The PDK used here is ASAP7 with modified .lib files: the timing, capacitance and power values were changed, while the .lef, .gds and wire RC files are unchanged. All results below are for the modified .lib, and differ from what the original PDK gives.

==> src/rtl/core_arbiter_multi.sv <==
// N-channel bus arbiter: one pending slot per requester, fixed or round-robin grant, one bus transaction at a time.
// Optional watchdog on stalled transactions: define ARB_TIMEOUT_EN (adds the bus_err port).
module core_arbiter_multi #(
   parameter int N       = 2,
   parameter int ADDR_W  = 30,
   parameter int PRIO_RR = 0,
   localparam int GW     = (N > 1) ? $clog2(N) : 1
) (
   input  logic                clk,
   input  logic                rst_n,
   input  logic [N-1:0]        req_start,
   input  logic [N-1:0]        req_write,
   input  logic [N*ADDR_W-1:0] req_addr,
   input  logic [N*32-1:0]     req_data_wr,
   input  logic [N*4-1:0]      req_data_be,
   output logic [N-1:0]        req_ready,
   output logic [31:0]         req_data_rd,
   output logic [ADDR_W-1:0]   bus_addr,
   output logic                bus_start,
   output logic                bus_write,
   output logic [31:0]         bus_data_wr,
   output logic [3:0]          bus_data_be,
   input  logic                bus_ready,
   input  logic [31:0]         bus_data_rd,
   output logic [GW-1:0]       grant
`ifdef ARB_TIMEOUT_EN
   ,output logic               bus_err
`endif
);

   typedef enum logic {IDLE, BUSY} state_t;

   state_t                    state, state_nx;
   logic [N-1:0]              pend, slot_write;
   logic [N-1:0][ADDR_W-1:0]  slot_addr;
   logic [N-1:0][31:0]        slot_data;
   logic [N-1:0][3:0]         slot_be;
   logic [GW-1:0]             rr_ptr, win;
   logic                      win_vld, done, timeout;

`ifdef ARB_TIMEOUT_EN
   logic [15:0] wdog;
   assign timeout = (state == BUSY) && !bus_ready && (wdog == 16'hFFFF);
`else
   assign timeout = 1'b0;
`endif

   assign done    = (state == BUSY) && (bus_ready || timeout);
   assign win_vld = |pend;

   // Scan from the highest offset down so the first set bit at/after the base wins.
   always_comb begin
      int idx;
      idx = 0;
      win = '0;
      for (int k = N - 1; k >= 0; k--) begin
         idx = (PRIO_RR != 0) ? (int'(rr_ptr) + k) % N : k;
         if (pend[GW'(idx)]) win = GW'(idx);
      end
   end

   always_ff @(posedge clk or negedge rst_n) begin
      if (!rst_n) state <= IDLE;
      else        state <= state_nx;
   end

   always_comb begin
      state_nx = state;
      case (state)
         IDLE:    if (win_vld) state_nx = BUSY;
         BUSY:    if (done)    state_nx = IDLE;
         default: state_nx = IDLE;
      endcase
   end

   // Pending slots; the owning slot is always pending, so a completion never races a new latch.
   always_ff @(posedge clk or negedge rst_n) begin
      if (!rst_n) begin
         pend       <= '0;
         slot_write <= '0;
         slot_addr  <= '0;
         slot_data  <= '0;
         slot_be    <= '0;
      end else begin
         for (int i = 0; i < N; i++) begin
            if (done && grant == GW'(i)) begin
               pend[i] <= 1'b0;
            end else if (req_start[i] && !pend[i]) begin
               pend[i]       <= 1'b1;
               slot_write[i] <= req_write[i];
               slot_addr[i]  <= req_addr[i*ADDR_W +: ADDR_W];
               slot_data[i]  <= req_data_wr[i*32 +: 32];
               slot_be[i]    <= req_data_be[i*4 +: 4];
            end
         end
      end
   end

   always_ff @(posedge clk or negedge rst_n) begin
      if (!rst_n) begin
         bus_start   <= 1'b0;
         bus_write   <= 1'b0;
         bus_addr    <= '0;
         bus_data_wr <= '0;
         bus_data_be <= '0;
         grant       <= '0;
         rr_ptr      <= '0;
         req_ready   <= '0;
         req_data_rd <= '0;
      end else begin
         bus_start <= 1'b0;
         req_ready <= '0;
         if (state == IDLE && win_vld) begin
            bus_start   <= 1'b1;
            bus_write   <= slot_write[win];
            bus_addr    <= slot_addr[win];
            bus_data_wr <= slot_data[win];
            bus_data_be <= slot_be[win];
            grant       <= win;
         end
         if (done) begin
            req_ready[grant] <= 1'b1;
            req_data_rd      <= timeout ? 32'hDEADBEEF : bus_data_rd;
            if (PRIO_RR != 0)
               rr_ptr <= (grant == GW'(N - 1)) ? '0 : grant + 1'b1;
         end
      end
   end

`ifdef ARB_TIMEOUT_EN
   always_ff @(posedge clk or negedge rst_n) begin
      if (!rst_n) begin
         wdog    <= '0;
         bus_err <= 1'b0;
      end else begin
         bus_err <= timeout;
         if (state == IDLE && win_vld)            wdog <= '0;
         else if (state == BUSY && !bus_ready)    wdog <= wdog + 16'd1;
      end
   end
`endif

`ifndef SYNTHESIS
   a_no_overrun: assert property (@(posedge clk) disable iff (!rst_n) (req_start & pend) == '0);
`endif

endmodule
==> config.mk <==
export PLATFORM = asap7
export DESIGN_NAME = core_arbiter_multi
export DESIGN_NICKNAME = d
export VERILOG_FILES = /design/src/rtl/core_arbiter_multi.sv
export SDC_FILE = /design/constraint.sdc
export NUM_CORES = 1
export LEC_CHECK = 0
export BC_NLDM_LIB_FILES = /design/modified/asap7sc7p5t_AO_RVT_FF_nldm_211120.lib /design/modified/asap7sc7p5t_INVBUF_RVT_FF_nldm_220122.lib /design/modified/asap7sc7p5t_OA_RVT_FF_nldm_211120.lib /design/modified/asap7sc7p5t_SIMPLE_RVT_FF_nldm_211120.lib /design/modified/asap7sc7p5t_SEQ_RVT_FF_nldm_220123.lib
export BUFFER_PORTS_ARGS = -buffer_cell BUFx2_ASAP7_75t_R
export CAP_MARGIN = 20
export CORE_AREA = 1 1 17.8 18
export CORNER = BC
export DETAILED_ROUTE_END_ITERATION = 16
export DIE_AREA = 0 0 18.8 19
export PLACE_DENSITY = 0.61
export SLEW_MARGIN = 5
export SYNTH_ARGS = -nofsm -noshare
export SYNTH_HDL_FRONTEND = slang
export SYNTH_SLANG_ARGS = --single-unit
==> constraint.sdc <==
# times in ps, capacitances in fF
create_clock -name clk -period 225 [get_ports clk]
set_input_delay 45 -clock clk [delete_from_list [all_inputs] [get_ports clk]]
set_output_delay 45 -clock clk [all_outputs]
set_load 3 [all_outputs]
==> asap7_excerpts/config.mk <==
# Some lines of asap7/config.mk
# A value set with ?= is a default, which the design's own settings replace.
export DONT_USE_CELLS          = *x1p*_ASAP7* *xp*_ASAP7*
export DONT_USE_CELLS          += SDF* ICG*
export PLACE_DENSITY ?= 0.60
export MIN_ROUTING_LAYER       ?= M2
export MIN_CLK_ROUTING_LAYER   ?= M4
export MAX_ROUTING_LAYER       ?= M7
==> asap7_excerpts/tech.lef <==
# Some lines of asap7/lef/asap7_tech_1x_201209.lef
LAYER M1
  TYPE ROUTING ;
  DIRECTION VERTICAL ;
  PITCH 0.036 ;
  WIDTH 0.018 ;
END M1
LAYER M2
  TYPE ROUTING ;
  DIRECTION HORIZONTAL ;
  WIDTH 0.018 ;
  PITCH 0.045 0.036 ;
END M2
LAYER M3
  TYPE ROUTING ;
  DIRECTION VERTICAL ;
  PITCH 0.036 ;
  WIDTH 0.018 ;
END M3
LAYER M4
  TYPE ROUTING ;
  DIRECTION HORIZONTAL ;
  PITCH 0.048 ;
  WIDTH 0.024 ;
END M4
LAYER M5
  TYPE ROUTING ;
  DIRECTION VERTICAL ;
  PITCH 0.048 ;
  WIDTH 0.024 ;
END M5
LAYER M6
  TYPE ROUTING ;
  DIRECTION HORIZONTAL ;
  PITCH 0.064 ;
  WIDTH 0.032 ;
END M6
LAYER M7
  TYPE ROUTING ;
  DIRECTION VERTICAL ;
  PITCH 0.064 ;
  WIDTH 0.032 ;
  TYPE ROUTING ;
  DIRECTION VERTICAL ;
END M7
# Some lines of asap7/lef/asap7sc7p5t_28_R_1x_220121a.lef
SITE asap7sc7p5t
  CLASS CORE ;
  SIZE 0.054 BY 0.270 ;
END asap7sc7p5t
==> asap7_excerpts/setRC.tcl <==
# Some lines of asap7/setRC.tcl
# Resistance in kohm and capacitance in fF, per um of wire. Final timing uses extracted values instead.
set_layer_rc -layer M2 -resistance 4.62311E-02 -capacitance 1.84542E-01
set_layer_rc -layer M3 -resistance 3.63251E-02 -capacitance 1.53955E-01
set_layer_rc -layer M4 -resistance 2.03083E-02 -capacitance 1.89434E-01
set_layer_rc -layer M5 -resistance 1.93005E-02 -capacitance 1.71593E-01
set_layer_rc -layer M6 -resistance 1.18619E-02 -capacitance 1.76146E-01
set_layer_rc -layer M7 -resistance 1.25311E-02 -capacitance 1.47030E-01
set_wire_rc -signal -resistance 3.23151E-02 -capacitance 1.73323E-01
set_wire_rc -clock -resistance 5.13971E-02 -capacitance 1.44549E-01
==> asap7_excerpts/modified/cells.lib <==
/* modified .lib (not the original values) */
/* Excerpt of the modified library that the flow read. It holds, for a selection of cell families,
   the type with the most instances after synthesis (run 1). It also covers part of the worst setup
   path after layout (run 1). Some of that path's arcs have their delay table, with only the index
   points near the path's slews and loads. Where several tables fit an arc's edges, the slowest sets
   its delay; tables that set no delay on this path are left out. Further tables are examples, with
   their first few index points only. Units and nominal conditions, the same in each file, are given
   once. Other cells, attributes and tables are omitted. */
/* /design/modified/asap7sc7p5t_AO_RVT_FF_nldm_211120.lib (modified) */
library (asap7sc7p5t_AO_RVT_FF_nldm_211120) {
  delay_model : table_lookup;
  capacitive_load_unit (1,ff);
  leakage_power_unit : "1pW";
  time_unit : "1ps";
  voltage_unit : "1V";
  input_threshold_pct_fall : 50;
  input_threshold_pct_rise : 50;
  nom_voltage : 0.77;
  output_threshold_pct_fall : 50;
  output_threshold_pct_rise : 50;
  slew_lower_threshold_pct_fall : 10;
  slew_lower_threshold_pct_rise : 10;
  slew_upper_threshold_pct_fall : 90;
  slew_upper_threshold_pct_rise : 90;
  lu_table_template (delay_template_7x7_x1) {
    variable_1 : input_net_transition;
    variable_2 : total_output_net_capacitance;
  }
  power_lut_template (power_template_7x7_x1) {
    variable_1 : input_transition_time;
    variable_2 : total_output_net_capacitance;
  }
  cell (AO21x1_ASAP7_75t_R) {
    area : 0.08748;
    leakage_power () {
      value : 70.533;
    }
    pin (Y) {
      direction : output;
      function : "(A1 * A2) + (B)";
      max_capacitance : 46.08;
      internal_power () {
        related_pin : "B";
        when : "(!A1 * !A2)";
        rise_power (power_template_7x7_x1) {
          index_1 ("5, 10");
          index_2 ("0.72, 1.44, 2.88");
          values ( \
            "0.0859485, 0.0899919, 0.0934984", \
            "0.0818216, 0.0851488, 0.0887782" \
          );
        }
      }
    }
    pin (A1) {
      direction : input;
      capacitance : 0.725409;
      rise_capacitance : 0.725409;
      fall_capacitance : 0.715568;
    }
    pin (A2) {
      direction : input;
      capacitance : 0.741982;
      rise_capacitance : 0.741982;
      fall_capacitance : 0.741781;
    }
    pin (B) {
      direction : input;
      capacitance : 0.742322;
      rise_capacitance : 0.733377;
      fall_capacitance : 0.742322;
    }
  }
  cell (AO21x2_ASAP7_75t_R) {
    area : 0.10206;
    pin (Y) {
      direction : output;
      function : "(A1 * A2) + (B)";
      max_capacitance : 92.16;
      timing () {
        related_pin : "A2";
        timing_sense : positive_unate;
        timing_type : combinational;
        cell_rise (delay_template_7x7_x1) {
          index_1 ("20, 40, 80");
          index_2 ("1.44, 2.88, 5.76");
          values ( \
            "18.4108, 20.8302, 25.0147", \
            "22.0237, 24.4819, 28.7563", \
            "26.6637, 29.1871, 33.4648" \
          );
        }
      }
    }
    pin (A1) {
      direction : input;
      capacitance : 0.724973;
      rise_capacitance : 0.724973;
      fall_capacitance : 0.717101;
    }
    pin (A2) {
      direction : input;
      capacitance : 0.743603;
      rise_capacitance : 0.743514;
      fall_capacitance : 0.743603;
    }
    pin (B) {
      direction : input;
      capacitance : 0.743899;
      rise_capacitance : 0.735481;
      fall_capacitance : 0.743899;
    }
  }
}
/* /design/modified/asap7sc7p5t_INVBUF_RVT_FF_nldm_220122.lib (modified) */
library (asap7sc7p5t_INVBUF_RVT_FF_nldm_211120) {
  lu_table_template (delay_template_7x7_x1) {
    variable_1 : input_net_transition;
    variable_2 : total_output_net_capacitance;
  }
  power_lut_template (power_template_7x7_x1) {
    variable_1 : input_transition_time;
    variable_2 : total_output_net_capacitance;
  }
  cell (BUFx2_ASAP7_75t_R) {
    area : 0.0729;
    leakage_power () {
      value : 54.7965;
    }
    pin (Y) {
      direction : output;
      function : "A";
      max_capacitance : 92.16;
    }
    pin (A) {
      direction : input;
      capacitance : 0.513567;
      rise_capacitance : 0.513567;
      fall_capacitance : 0.513268;
    }
  }
  cell (BUFx6f_ASAP7_75t_R) {
    area : 0.1458;
    pin (Y) {
      direction : output;
      function : "A";
      max_capacitance : 184.32;
      timing () {
        related_pin : "A";
        timing_sense : positive_unate;
        timing_type : combinational;
        cell_rise (delay_template_7x7_x1) {
          index_1 ("10, 20, 40");
          index_2 ("11.52, 23.04, 46.08");
          values ( \
            "21.1759, 27.7554, 40.474", \
            "24.3081, 30.9275, 43.6721", \
            "28.6933, 35.3103, 48.1161" \
          );
        }
      }
    }
    pin (A) {
      direction : input;
      capacitance : 1.18651;
      rise_capacitance : 1.18651;
      fall_capacitance : 1.18336;
    }
  }
  cell (INVx1_ASAP7_75t_R) {
    area : 0.04374;
    leakage_power () {
      value : 24.7883;
    }
    pin (Y) {
      direction : output;
      function : "!A";
      max_capacitance : 46.08;
      timing () {
        related_pin : "A";
        timing_sense : negative_unate;
        timing_type : combinational;
        cell_rise (delay_template_7x7_x1) {
          index_1 ("5, 10");
          index_2 ("0.72, 1.44");
          values ( \
            "4.99362, 6.89237", \
            "6.41468, 8.50924" \
          );
        }
      }
      internal_power () {
        related_pin : "A";
        rise_power (power_template_7x7_x1) {
          index_1 ("5, 10");
          index_2 ("0.72, 1.44, 2.88");
          values ( \
            "0.121769, 0.125411, 0.128399", \
            "0.117243, 0.119434, 0.121653" \
          );
        }
      }
    }
    pin (A) {
      direction : input;
      capacitance : 0.799948;
      rise_capacitance : 0.799903;
      fall_capacitance : 0.799948;
    }
  }
}
/* /design/modified/asap7sc7p5t_OA_RVT_FF_nldm_211120.lib (modified) */
library (asap7sc7p5t_OA_RVT_FF_nldm_211120) {
  lu_table_template (delay_template_7x7_x1) {
    variable_1 : input_net_transition;
    variable_2 : total_output_net_capacitance;
  }
  cell (OA21x2_ASAP7_75t_R) {
    area : 0.10206;
    leakage_power () {
      value : 56.8286;
    }
    pin (Y) {
      direction : output;
      function : "(A1 * B) + (A2 * B)";
      max_capacitance : 92.16;
    }
    pin (A1) {
      direction : input;
      capacitance : 0.630724;
      rise_capacitance : 0.622322;
      fall_capacitance : 0.630724;
    }
    pin (A2) {
      direction : input;
      capacitance : 0.66146;
      rise_capacitance : 0.66146;
      fall_capacitance : 0.661389;
    }
    pin (B) {
      direction : input;
      capacitance : 0.649047;
      rise_capacitance : 0.649047;
      fall_capacitance : 0.641837;
    }
  }
  cell (OAI21x1_ASAP7_75t_R) {
    area : 0.11664;
    pin (Y) {
      direction : output;
      function : "(!A1 * !A2) + (!B)";
      max_capacitance : 46.08;
      timing () {
        related_pin : "B";
        timing_sense : negative_unate;
        timing_type : combinational;
        when : "(!A1 * A2)";
        cell_rise (delay_template_7x7_x1) {
          index_1 ("40, 80");
          index_2 ("0.72, 1.44, 2.88");
          values ( \
            "11.8435, 14.7448, 19.3738", \
            "15.8494, 19.6602, 25.8274" \
          );
        }
      }
    }
    pin (A1) {
      direction : input;
      capacitance : 1.26399;
      rise_capacitance : 1.26399;
      fall_capacitance : 1.24942;
    }
    pin (A2) {
      direction : input;
      capacitance : 1.1005;
      rise_capacitance : 1.09916;
      fall_capacitance : 1.1005;
    }
    pin (B) {
      direction : input;
      capacitance : 1.40647;
      rise_capacitance : 1.40584;
      fall_capacitance : 1.40647;
    }
  }
}
/* /design/modified/asap7sc7p5t_SIMPLE_RVT_FF_nldm_211120.lib (modified) */
library (asap7sc7p5t_SIMPLE_RVT_FF_nldm_250407) {
  lu_table_template (delay_template_7x7) {
    variable_1 : input_net_transition;
    variable_2 : total_output_net_capacitance;
  }
  cell (AND2x4_ASAP7_75t_R) {
    area : 0.1458;
    pin (Y) {
      direction : output;
      function : "(A * B)";
      max_capacitance : 184.32;
      timing () {
        related_pin : "A";
        timing_sense : positive_unate;
        timing_type : combinational;
        cell_fall (delay_template_7x7) {
          index_1 ("10, 20, 40");
          index_2 ("11.52, 23.04");
          values ( \
            "27.7465, 36.541", \
            "31.9113, 40.7023", \
            "38.5804, 47.4511" \
          );
        }
      }
    }
    pin (A) {
      direction : input;
      capacitance : 1.35395;
      rise_capacitance : 1.35395;
      fall_capacitance : 1.32682;
    }
    pin (B) {
      direction : input;
      capacitance : 1.30476;
      rise_capacitance : 1.30244;
      fall_capacitance : 1.30476;
    }
  }
  cell (AND3x1_ASAP7_75t_R) {
    area : 0.08748;
    cell_leakage_power : 44.4928;
    leakage_power () {
      value : 44.4928;
    }
    pin (Y) {
      direction : output;
      function : "(A * B * C)";
      max_capacitance : 46.08;
    }
    pin (A) {
      direction : input;
      capacitance : 0.783986;
      rise_capacitance : 0.782906;
      fall_capacitance : 0.783986;
    }
    pin (B) {
      direction : input;
      capacitance : 0.734936;
      rise_capacitance : 0.734936;
      fall_capacitance : 0.721531;
    }
    pin (C) {
      direction : input;
      capacitance : 0.7745;
      rise_capacitance : 0.7745;
      fall_capacitance : 0.760174;
    }
  }
  cell (NAND2x2_ASAP7_75t_R) {
    area : 0.1458;
    cell_leakage_power : 103.693;
    leakage_power () {
      value : 103.693;
    }
    pin (Y) {
      direction : output;
      function : "(!A) + (!B)";
      max_capacitance : 92.16;
      timing () {
        related_pin : "A";
        timing_sense : negative_unate;
        timing_type : combinational;
        cell_rise (delay_template_7x7) {
          index_1 ("5, 10, 20");
          index_2 ("1.44, 2.88");
          values ( \
            "8.93459, 11.275", \
            "10.8444, 13.1991", \
            "14.1812, 16.9997" \
          );
        }
      }
    }
    pin (A) {
      direction : input;
      capacitance : 2.05711;
      rise_capacitance : 2.05711;
      fall_capacitance : 1.99547;
    }
    pin (B) {
      direction : input;
      capacitance : 2.17732;
      rise_capacitance : 2.17359;
      fall_capacitance : 2.17732;
    }
  }
  cell (TIEHIx1_ASAP7_75t_R) {
    area : 0.04374;
    cell_leakage_power : 0.657283;
    leakage_power () {
      value : 0.657283;
    }
    pin (H) {
      direction : output;
      function : "1";
    }
  }
}
/* /design/modified/asap7sc7p5t_SEQ_RVT_FF_nldm_220123.lib (modified) */
library (asap7sc7p5t_SEQ_RVT_FF_nldm_220123) {
  lu_table_template (delay_template_7x7) {
    variable_1 : input_net_transition;
    variable_2 : total_output_net_capacitance;
  }
  power_lut_template (passive_power_template_7x1) {
    variable_1 : input_transition_time;
  }
  cell (DFFASRHQNx1_ASAP7_75t_R) {
    area : 0.37908;
    leakage_power () {
      value : 95.3355;
    }
    pin (QN) {
      direction : output;
      function : "IQN";
      max_capacitance : 46.08;
      timing () {
        related_pin : "CLK";
        timing_sense : non_unate;
        timing_type : rising_edge;
        cell_fall (delay_template_7x7) {
          index_1 ("10, 20, 40");
          index_2 ("2.88, 5.76");
          values ( \
            "41.0503, 49.2362", \
            "43.4342, 51.6205", \
            "46.9512, 55.1441" \
          );
        }
      }
    }
    pin (CLK) {
      direction : input;
      capacitance : 0.538373;
      rise_capacitance : 0.538373;
      fall_capacitance : 0.538165;
      internal_power () {
        when : "(!D * !RESETN * !SETN * !QN)";
        rise_power (passive_power_template_7x1) {
          index_1 ("5, 10, 20");
          values ( \
            "0.398055, 0.392295, 0.386717" \
          );
        }
      }
    }
    pin (D) {
      direction : input;
      capacitance : 0.667069;
      rise_capacitance : 0.667069;
      fall_capacitance : 0.663947;
    }
    pin (RESETN) {
      direction : input;
      capacitance : 0.859113;
      rise_capacitance : 0.859113;
      fall_capacitance : 0.856324;
    }
    pin (SETN) {
      direction : input;
      capacitance : 1.24597;
      rise_capacitance : 1.24346;
      fall_capacitance : 1.24597;
    }
    ff (IQN,IQNN) {
      clear : "!SETN";
      clocked_on : "CLK";
      next_state : "!D";
      preset : "!RESETN";
    }
  }
}
Results with the modified .lib:
* Cells and area after synthesis (run 1), for the excerpt's cell types
Instances and area:
- INVx1 | number 172, area of all instances 7.523 µm²
- DFFASRHQNx1 | number 171, area of all instances 64.823 µm²
- AO21x1 | number 136, area of all instances 11.897 µm²
- OA21x2 | number 71, area of all instances 7.246 µm²
- BUFx2 | number 35, area of all instances 2.552 µm²
- AO21x2 | number 30, area of all instances 3.062 µm²
- AND3x1 | number 30, area of all instances 2.624 µm²
- BUFx6f | number 5, area of all instances 0.729 µm²
- NAND2x2 | number 2, area of all instances 0.292 µm²
- AND2x4 | number 1, area of all instances 0.146 µm²
- OAI21x1 | number 1, area of all instances 0.117 µm²
- TIEHIx1 | number 1, area of all instances 0.044 µm²
- types not in the excerpt (8) | number 94, area of all instances 10.381 µm²
- total | number 749, area of all instances 111.435 µm²

* Worst setup path after layout (run 1), arc by arc
With extracted wires. A load is pins plus wire; the timer also models wire resistance, so a delay can differ from the table's value at that load.
Launch: path type register -> register, launch clock arrival 74.8 ps
Arcs:
- DFFASRHQNx1 | timing arc CLK -> QN, edge in and out rise -> fall, input wire delay 0.0 ps, slew at the input 16.2 ps, fanout 3, load 4.90 fF, arc delay 48.1 ps
- AND2x4 | timing arc A -> Y, edge in and out fall -> fall, input wire delay 0.3 ps, slew at the input 32.8 ps, fanout 29, load 22.68 fF, arc delay 41.8 ps
- OAI21x1 | timing arc B -> Y, edge in and out fall -> rise, input wire delay 4.9 ps, slew at the input 46.4 ps, fanout 2, load 1.85 fF, arc delay 16.9 ps
- BUFx6f | timing arc A -> Y, edge in and out rise -> rise, input wire delay 0.1 ps, slew at the input 29.3 ps, fanout 43, load 41.61 fF, arc delay 37.7 ps
- AO21x2 | timing arc A2 -> Y, edge in and out rise -> rise, input wire delay 11.7 ps, slew at the input 70.7 ps, fanout 1, load 1.30 fF, arc delay 25.3 ps
At the end point: arrival 261.7 ps, data required time 286.5 ps, path slack 24.8 ps

Results with the modified .lib:
==> results_dict.tcl, run 1 <==
set metrics [dict create \
    grt_max_degree 65 \
    yosys.area_share.simple_pct 2.90 \
    h-tree-depth 4 \
    cap_violations 0 \
    yosysTopAreaCell "DFFASRHQNx1" \
    grt_pass1_wl_um 3930 \
    finalHoldViolCount 0 \
    final_nets 1316 \
    dieArea_um2 357 \
    finClkSkew_ps 4.63 \
    core_area_um2 280 \
    numCtsBuffers 17 \
    cellPowerDensity_mw_per_mm2 23600 \
    rsz0062_at_grt "false" \
    n_antenna_cell 0 \
    period_needed_ps 200 \
    drt_iter0_drc 262 \
    drtAntennaViolNets 0 \
    tightestPinTransition_ps 127 \
    die_x_um 18.8 \
    start_kind "register" \
    synth_area_um2 111 \
    finalCritPeriodShare_pct 89.0 \
    cts.sink_count 171 \
    crit_arrival_ps 262 \
    synthXorXnorAreaFrac_pct 0 \
    wl_um 2530 \
    drive_above_1_share_pct 40.8 \
    syn_area_per_cell_um2 0.149 \
    max_freq_ghz 4.99 \
    slew-limit-headroom_pct 60.2 \
    finalSetupViolCount 0 \
    area_growth_pct 27.7 \
    seqCellArea_um2 64.8 \
    yosys_warnings 1 \
    ys_seq_area_share_pct 58.2 \
    criticalPathCategory "reg2reg" \
    route.detailed.drc 0 \
    end_kind "register" \
    ys_types 20 \
    clk_pin_slew_worst_paths_ps 18 \
    synth-seq-cells 171 \
    synthAdderAreaFrac_pct 0 \
    synth_top_area_share_pct 58.2 \
    run_status "finished clean" \
    grt_pass1_vias 7626 \
    synth_comb_area_leader "compound AO/OA/AOI/OAI gates" \
    track_usage_pct 8.63 \
    synth.area.top_cells "DFFASRHQNx1, AO21x1, OA211x2" \
    io_pins 274 \
    wl_per_cell_um 1.98 \
    clkLatencyLatePin_ps 76 \
    hpwl_um 1700 \
    drt_first_pass_iters 4 \
    syn_inst 749 \
    holdWs_ps 3.83 \
    die_y_um 19 \
    tritoncts "built" \
    overflow 0 \
    clockBufferDepth 2 \
    place_congestion 0.555 \
    path_max_fanout 43 \
    peakVddDrop_mv 7.01 \
    initial_core_util_pct 39.8 \
    totalNegativeSetupSlack_ps 0 \
    p_leak_nw 37.8 \
    synth_compound_area_share_pct 27.0 \
    clockRootBuffer "BUFx4" \
    required_ps 287 \
    vias 8188 \
    fillers 1505 \
    hp-class "in2reg" \
    placementRows 62 \
    multi_input_area_um2 33.4 \
    vias_per_cell 6.39 \
    slew_violations 0 \
    port_buffers 204 \
]
==> worst paths after layout <==
path	startpoint	end	slack, ps	depth (start not counted)
worst min-delay path	bus_data_rd[27]	req_data_rd[27]	4	3
worst max-delay path	pend[0]	slot_addr[25]	25	4
max in group asynchronous	rst_n	slot_data[1]	122	4
worst max register to register	pend[0]	slot_addr[25]	25	4
worst min register to register	pend[1]	pend[1]	39	1
min in group asynchronous	rst_n	bus_addr[26]	11	3
==> routing by layer <==
layer | GRT usage (%) | wire length (um) | share of wire [%] | vias to the layer above
M7 | 0 | 0 | 0 | -
M6 | 0 | 0 | 0 | 0
M5 | 2.76 | 103 | 4.1 | 0
M4 | 4.48 | 308 | 12 | 108
M3 | 15.9 | 1140 | 45 | 544
M2 | 19.8 | 975 | 39 | 4495
M1 | - | - | - | 3041
==> cell usage after synthesis <==
master,number
AO21x2,30
BUFx4f,4
NAND2x2,2
BUFx2,35
OA211x2,67
NAND2x1,2
BUFx12f,1
AO21x1,136
INVx3,1
AND2x4,1
INVx1,172
BUFx3,17
DFFASRHQNx1,171
TIELOx1,1
BUFx6f,5
AND3x1,30
OA21x2,71
INVx2,1
OAI21x1,1
TIEHIx1,1
==> through the flow <==
step                power, mW  cell area (um^2)  utilization (%)  cells  worst slack, ps
finish                   3.36               142             50.8   1282             24.8
global route             3.46               142             50.8   1282             16.0
CTS                      3.38               142             50.8   1281             26.8
detailed placement       2.50               135             48.1   1211             23.6
global placement         2.49               135             48.1   1211             25.5
floorplan                2.26               119                -    920             59.9
==> critical path, cell delays in order, from the launching register on <==
cell and delay, ps:
DFFASRHQNx1 48, AND2x4 42, OAI21x1 17, BUFx6f 38, AO21x2 25
==> sequential cells by signal (all words and copies together) (netlist names), 2 cells and up <==
name	count
slot_addr	30
bus_data_be	4
slot_be	4
bus_data_wr	32
slot_data	32
pend	2
bus_addr	30
req_data_rd	32
==> what timing repair did <==
action	CTS	global route
gates resized for setup	0	0
setup buffers	0	0
hold buffers	38	1
endpoints found under the hold margin	63	1
==> power breakdown <==
group | switching, mW | leakage (nW) | internal [mW] | total (mW)
logic | 0.530 | 25.0 | 0.362 | 0.892
registers | 0.0755 | 9.99 | 1.50 | 1.58
clock network | 0.506 | 2.79 | 0.379 | 0.885
total | 1.11 | 37.8 | 2.25 | 3.36
==> cell families (layout without fill, tap and decap cells) <==
group	after synthesis	count (layout)
other	2	173
flip-flops	171	171
buffers and inverters	236	474
AO/OA/AOI/OAI	305	305
AND/OR/NAND/NOR	35	35
==> final cells by class <==
type | count | share of cell area [%]
sequential | 171 | 45.5
timing repair buffer | 268 | 14.5
tap | 124 | 2.54
tie | 173 | 5.32
inverter | 174 | 5.38
multi-input combinational | 340 | 23.5
clock inverter | 15 | 0.943
clock buffer | 17 | 2.37
==> placed cells by master, fill, tap and decap left out <==
| cell type | count |
|---|---|
| INVx4 | 4 |
| TIELOx1 | 2 |
| OA211x2 | 67 |
| INVx3 | 4 |
| INVx5 | 3 |
| INVx6 | 3 |
| AND2x4 | 1 |
| NAND2x1 | 2 |
| INVx2 | 3 |
| DFFASRHQNx1 | 171 |
| OA21x2 | 71 |
| BUFx4 | 2 |
| BUFx10 | 16 |
| INVx1 | 172 |
| OAI21x1 | 1 |
| AO21x2 | 30 |
| AO21x1 | 136 |
| BUFx2 | 242 |
| TIEHIx1 | 171 |
| BUFx6f | 11 |
| NAND2x2 | 2 |
| BUFx3 | 14 |
| AND3x1 | 30 |
Power figures use the tool's default switching activity.
==> inputs of run 2 (changes only) <==
--- a/config.mk
+++ b/config.mk
@@ -5,14 +5,15 @@
 export SDC_FILE = /design/constraint.sdc
 export NUM_CORES = 1
 export LEC_CHECK = 0
+export ABC_AREA = 1
 export BC_NLDM_LIB_FILES = /design/modified/asap7sc7p5t_AO_RVT_FF_nldm_211120.lib /design/modified/asap7sc7p5t_INVBUF_RVT_FF_nldm_220122.lib /design/modified/asap7sc7p5t_OA_RVT_FF_nldm_211120.lib /design/modified/asap7sc7p5t_SIMPLE_RVT_FF_nldm_211120.lib /design/modified/asap7sc7p5t_SEQ_RVT_FF_nldm_220123.lib
 export BUFFER_PORTS_ARGS = -buffer_cell BUFx2_ASAP7_75t_R
 export CAP_MARGIN = 20
-export CORE_AREA = 1 1 17.8 18
+export CORE_AREA = 1 1 19.4 19.6
 export CORNER = BC
 export DETAILED_ROUTE_END_ITERATION = 16
-export DIE_AREA = 0 0 18.8 19
-export PLACE_DENSITY = 0.61
+export DIE_AREA = 0 0 20.4 20.6
+export PLACE_DENSITY = 0.6
 export SLEW_MARGIN = 5
 export SYNTH_ARGS = -nofsm -noshare
 export SYNTH_HDL_FRONTEND = slang
Results with the modified .lib:
==> run 2 against run 1 <==
Effect of this change: count of clock-buffer cells in the layout is the same; clock skew grew 0.12 ps; utilization grew 2.1 points; highest routed layer unchanged; synthesized cell count grew 22%; non-clock buffer count grew 170; synthesized area grew 19%; worst hold slack gained 0.39 ps; first-iteration DRC count shrank 53%; critical path type is now reg2out; final area grew 25%; sequential share of layout area shrank 9.2 points; largest power group is now combinational logic.
==> results_dict.tcl, run 2 <==
set metrics [dict create \
    synth-seq-cells 171 \
    period_needed_ps 195 \
    finalSetupViolCount 0 \
    n_antenna_cell 0 \
    max_freq_ghz 5.13 \
    top_regs "bus_data_wr (32), req_data_rd (32), slot_data (32)" \
    reg2reg_from "state" \
    async_flop_share_pct 100 \
    criticalPathCategory "reg2out" \
    route.detailed.drc 0 \
    syn_area_per_cell_um2 0.146 \
    dr_wl_m3_um 1280 \
    grt_max_degree 51 \
    port_buffers 204 \
    min_from "req_data_wr[18]" \
    wl_per_cell_um 1.63 \
    hp-class "in2reg" \
    path_max_fanout 2 \
    crit_path_start "bus_data_wr[31]" \
    end_kind "primary output" \
    slew_violations 0 \
    slew-limit-headroom_pct 68.5 \
    clkLatencyLatePin_ps 76 \
    reg2regPathDepth 5 \
    vias 9218 \
    track_usage_pct 7.96 \
    drtAntennaViolNets 0 \
    p_leak_nw 48.7 \
    p_int_mw 3.93 \
    post-synth-top-count-cell "NOR2x1" \
    synth_area_um2 133 \
    crit_arrival_ps 150 \
    placementRows 68 \
    totalNegativeSetupSlack_ps 0 \
    placed_cells 1397 \
    grt_pass1_wl_um 4330 \
    h-tree-depth 4 \
    m2_length_um 1010 \
    seq_power_share_pct 39.8 \
    io_pins 274 \
    p_comb_share_pct 46.7 \
    die_x_um 20.4 \
    tritoncts "built" \
    die_y_um 20.6 \
    ys_types 17 \
    synth-main-ff-cell "DFFASRHQNx1" \
    peakVddDrop_mv 9.47 \
    pwr-share-clk_pct 13.6 \
    ys_seq_area_share_pct 48.7 \
    run_status "finished clean" \
    fillers 1754 \
    reg2reg_setup_slack_ps 34 \
    yosys_warnings 1 \
    rsz0062_at_grt "false" \
    finalHoldViolCount 0 \
    start_kind "register" \
    area_growth_pct 33.9 \
    core_area_um2 337 \
    place_congestion 0.537 \
    drt_iter0_drc 124 \
    synth_commonest_cells "NOR2x1, INVx1, DFFASRHQNx1" \
    vias_per_cell 5.66 \
    layout_commonest_cell "BUFx2" \
    hpwl_um 1850 \
    tightestPinTransition_ps 101 \
    required_ps 180 \
    syn_inst 913 \
    overflow 0 \
    wl_um 2660 \
    dieArea_um2 420 \
    finalCritPeriodShare_pct 86.7 \
    p_sw_share_pct 39.7 \
    wl_m4_um 257 \
    drt_first_pass_iters 3 \
    numCtsBuffers 17 \
    cellPowerDensity_mw_per_mm2 36500 \
    mostFrequentLayoutCells "BUFx2, NOR2x1, INVx1, DFFASRHQNx1, TIEHIx1" \
    switchingPower_mw 2.59 \
    drive_above_1_share_pct 31.9 \
    whs_path_depth 4 \
    yosysTopAreaCell "DFFASRHQNx1" \
    r2r-end "slot_be[1]" \
    clockRootBuffer "BUFx4" \
    finClkSkew_ps 4.75 \
    final_nets 1652 \
    cap_violations 0 \
    cts.sink_count 171 \
    clk_pin_slew_worst_paths_ps 17 \
    clockBufferDepth 2 \
    cts.repair.resized 0 \
    stdcell_count 1630 \
    initial_core_util_pct 39.5 \
    grt_pass1_vias 8959 \
    synth.area.top_cells "DFFASRHQNx1, NOR3x1, NOR2x1" \
    synth_top_area_share_pct 48.7 \
    whs_endpoint "slot_data[18]" \
]
==> run 2: logic make-up after synthesis <==
group	share of synthesized area, %
buffers and inverters	10.3
other	0.0657
AOI/OAI and AO/OA	8.83
and+or+nand+nor	32.1
DFF	48.7
==> run 2: what timing repair did <==
item                                    in CTS  in global routing
endpoints found under the setup margin       0                  0
hold buffers                               195                  6
endpoints found under the hold margin      120                  6
setup buffers                                0                  0
==> run 2: per-stage QoR <==
stage          instance area, um^2  worst slack (ps)  hold WS, ps  util, %  total power, mW
2_1_floorplan                  141              63.4         30.6        -             5.04
3_3_place_gp                   159              33.9         40.4     47.1             5.61
3_5_place_dp                   159              31.9         40.8     47.1             5.63
4_1_cts                        178              25.8        0.157     52.8             6.57
5_1_grt                        178              21.5        0.141     52.9             6.76
6_report                       178              30.0         4.22     52.9             6.51
==> run 2: layout make-up <==
cell class / count / area, um^2 / area share (%)
well taps: 136 / 3.97 / 2.22
clock buffers: 17 / 3.37 / 1.89
clock inverters: 15 / 1.31 / 0.736
inverters: 204 / 8.94 / 5.01
tie cells: 173 / 7.57 / 4.25
repair buffers: 438 / 33.7 / 18.9
multi-input cells: 476 / 54.6 / 30.6
flip-flops and latches: 171 / 64.8 / 36.4
==> run 2: worst max-delay path by stage <==
stage	slack (ps)	to
after floorplan	63	bus_data_wr[22]
after global placement	34	slot_be[1]
after detailed placement	32	slot_be[1]
after CTS	26	bus_data_wr[31]
after global routing	22	bus_addr[6]
final	30	bus_data_wr[31]
==> run 2: critical path, cell delays in order, from the launching register on <==
cell and delay (ps):
DFFASRHQNx1 35, INVx1 14, BUFx2 25
==> run 2: power by group through the flow <==
stage / registers [mW] / clock network, mW / logic [mW]
floorplan: 2.60 / 0 / 2.44
global placement: 2.63 / 0 / 2.98
detailed placement: 2.64 / 0 / 3.00
CTS: 2.59 / 0.904 / 3.07
global route: 2.61 / 0.932 / 3.21
finish: 2.59 / 0.882 / 3.04
==> run 2: metal layers <==
| metal | up-vias | part of all wire, % | global-route usage (%) |
|---|---|---|---|
| M7 | - | 0 | 0 |
| M6 | 0 | 0 | 0 |
| M5 | 0 | 4.1 | 2.58 |
| M4 | 125 | 9.7 | 3.15 |
| M3 | 467 | 48 | 15.6 |
| M2 | 4944 | 38 | 17.8 |
| M1 | 3682 | - | - |
==> inputs of run 3 (changes only) <==
--- a/config.mk
+++ b/config.mk
@@ -9,11 +9,12 @@
 export BC_NLDM_LIB_FILES = /design/modified/asap7sc7p5t_AO_RVT_FF_nldm_211120.lib /design/modified/asap7sc7p5t_INVBUF_RVT_FF_nldm_220122.lib /design/modified/asap7sc7p5t_OA_RVT_FF_nldm_211120.lib /design/modified/asap7sc7p5t_SIMPLE_RVT_FF_nldm_211120.lib /design/modified/asap7sc7p5t_SEQ_RVT_FF_nldm_220123.lib
 export BUFFER_PORTS_ARGS = -buffer_cell BUFx2_ASAP7_75t_R
 export CAP_MARGIN = 20
-export CORE_AREA = 1 1 19.4 19.6
+export CORE_AREA = 1 1 16.8 17
 export CORNER = BC
 export DETAILED_ROUTE_END_ITERATION = 16
-export DIE_AREA = 0 0 20.4 20.6
-export PLACE_DENSITY = 0.6
+export DIE_AREA = 0 0 17.8 18
+export GPL_TIMING_DRIVEN = 1
+export PLACE_DENSITY = 0.77
 export SLEW_MARGIN = 5
 export SYNTH_ARGS = -nofsm -noshare
 export SYNTH_HDL_FRONTEND = slang
Results with the modified .lib:
==> run 3 against run 2 <==
Effect of this change: power increased by 0.17%; die area shrank 24%; clock skew is 0.67 ps higher; largest cell class unchanged.
==> results_dict.tcl, run 3 (same netlist as run 2, synthesis figures left out) <==
set metrics [dict create \
    slew_violations 0 \
    mostFrequentLayoutCells "BUFx2, NOR2x1, INVx1, DFFASRHQNx1, TIEHIx1" \
    p_sw_share_pct 39.7 \
    r2r-end "bus_addr[13]" \
    max_freq_ghz 5.16 \
    switchingPower_mw 2.59 \
    grt_max_degree 49 \
    clockRootBuffer "BUFx4" \
    area_growth_pct 31.9 \
    drt_first_pass_iters 3 \
    setup_ws_ps 31.1 \
    pwr-share-clk_pct 13.4 \
    drive_above_1_share_pct 30.5 \
    hp-class "in2reg" \
    min_from "req_addr[6]" \
    wl_per_cell_um 1.71 \
    vias 9299 \
    wl_m4_um 317 \
    finClkSkew_ps 5.42 \
    cellPowerDensity_mw_per_mm2 37200 \
    wl_um 2700 \
    core_area_um2 247 \
    p_int_mw 3.93 \
    reg2reg_from "pend[0]" \
    reg2reg_setup_slack_ps 42 \
    start_kind "register" \
    run_status "finished clean" \
    finalCritPeriodShare_pct 86.2 \
    end_kind "primary output" \
    seq_power_share_pct 39.8 \
    route.detailed.drc 0 \
    placementRows 58 \
    whs_path_depth 4 \
    clockBufferDepth 2 \
    place_congestion 0.557 \
    die_x_um 17.8 \
    finalPower_mw 6.52 \
    cts.sink_count 171 \
    pre_cts_ws_ps 35.6 \
    finalHoldViolCount 0 \
    layout_commonest_cell "BUFx2" \
    peakVddDrop_mv 14.6 \
    path_max_fanout 2 \
    p_comb_share_pct 46.9 \
    whs_endpoint "slot_addr[6]" \
    clk_pin_slew_worst_paths_ps 16 \
    hpwl_um 1780 \
    p_leak_nw 47.9 \
    port_buffers 204 \
    rsz0062_at_grt "false" \
    slew-limit-headroom_pct 43.1 \
    period_needed_ps 194 \
    overflow 0 \
    crit_arrival_ps 149 \
    vias_per_cell 5.89 \
    finalInstanceArea_um2 176 \
    numCtsBuffers 17 \
    h-tree-depth 4 \
    top_regs "bus_data_wr (32), req_data_rd (32), slot_data (32)" \
    grt_pass1_wl_um 4300 \
    tritoncts "built" \
    drt_iter0_drc 90 \
    die_y_um 18 \
    final_nets 1622 \
    reg2regPathDepth 4 \
    dieArea_um2 320 \
    clkLatencyLatePin_ps 77 \
    placed_cells 1372 \
    fillers 1107 \
    drtAntennaViolNets 0 \
    dr_wl_m3_um 1400 \
    place_area_um2 158 \
    n_antenna_cell 0 \
    required_ps 180 \
    tightestPinTransition_ps 182 \
    io_pins 274 \
    stdcell_count 1579 \
    cap_violations 0 \
    finalSetupViolCount 0 \
    totalNegativeSetupSlack_ps 0 \
    track_usage_pct 10.2 \
    m2_length_um 885 \
    initial_core_util_pct 53.9 \
    criticalPathCategory "reg2out" \
    grt_pass1_vias 8888 \
]
[run 3: changes by cell type in the layout (fill, tap and decap cells not counted)]
cell,before,now
BUFx2,404,379
BUFx3,17,9
BUFx6f,15,18
INVx4,3,6
INVx2,5,3
INVx5,5,3
BUFx4,2,3
BUFx4f,0,1
INVx3,1,0
INVx6,2,1
[run 3: power groups by stage]
stage / Combinational (mW) / Clock, mW / Sequential (mW)
after floorplan: 2.44 / 0 / 2.60
after global placement: 2.95 / 0 / 2.63
after detailed placement: 2.98 / 0 / 2.64
after CTS: 3.04 / 0.880 / 2.59
after global routing: 3.21 / 0.913 / 2.61
final: 3.06 / 0.873 / 2.59
[run 3: worst max-delay path: stages (launching register included)]
cell	delay (ps)
DFFASRHQNx1	36
INVx1	12
BUFx2	23
[run 3: cell type report]
class / instances / area (um^2) / area share (%)
clock buffers: 19 / 3.59 / 2.04
well taps: 116 / 3.38 / 1.93
inverters: 204 / 8.94 / 5.09
clock inverters: 12 / 1.06 / 0.606
repair buffers: 408 / 31.6 / 18.0
tie cells: 173 / 7.57 / 4.31
multi-input cells: 476 / 54.6 / 31.1
flip-flops and latches: 171 / 64.8 / 36.9
[run 3: per-layer routing]
metal / GRT usage [%] / part of all wire [%] / vias to the layer above
M5: 3.17 / 3.8 / 0
M6: 0 / 0 / 0
M4: 4.35 / 12 / 113
M1: - / - / 3621
M7: 0 / 0 / -
M2: 20.9 / 33 / 4992
M3: 21.7 / 52 / 573
[run 3: timing repair]
item | 4_1_cts | 5_1_grt
resized for setup | 0 | 0
setup buffers | 0 | 0
hold endpoints to repair | 130 | 30
hold buffers | 146 | 30
[run 3: worst max path at each step]
| stage | startpoint | endpoint | slack, ps | depth (start not counted) |
|---|---|---|---|---|
| final | req_data_rd[16] | req_data_rd[16] | 31 | 2 |
| after detailed placement | bus_ready | req_data_rd[31] | 36 | 6 |
| after CTS | bus_addr[19] | bus_addr[19] | 30 | 2 |
| after global placement | bus_ready | req_data_rd[1] | 37 | 6 |
| after global routing | req_data_rd[16] | req_data_rd[16] | 25 | 2 |
| after floorplan | state | bus_data_wr[22] | 63 | 5 |
[run 3: metrics by stage]
stage	hold WS, ps	util (%)
after global routing	0.0616	71.1
after global placement	40.5	64.0
after CTS	0.00584	70.2
after detailed placement	40.7	64.0
final	2.99	71.1
after floorplan	30.6	-
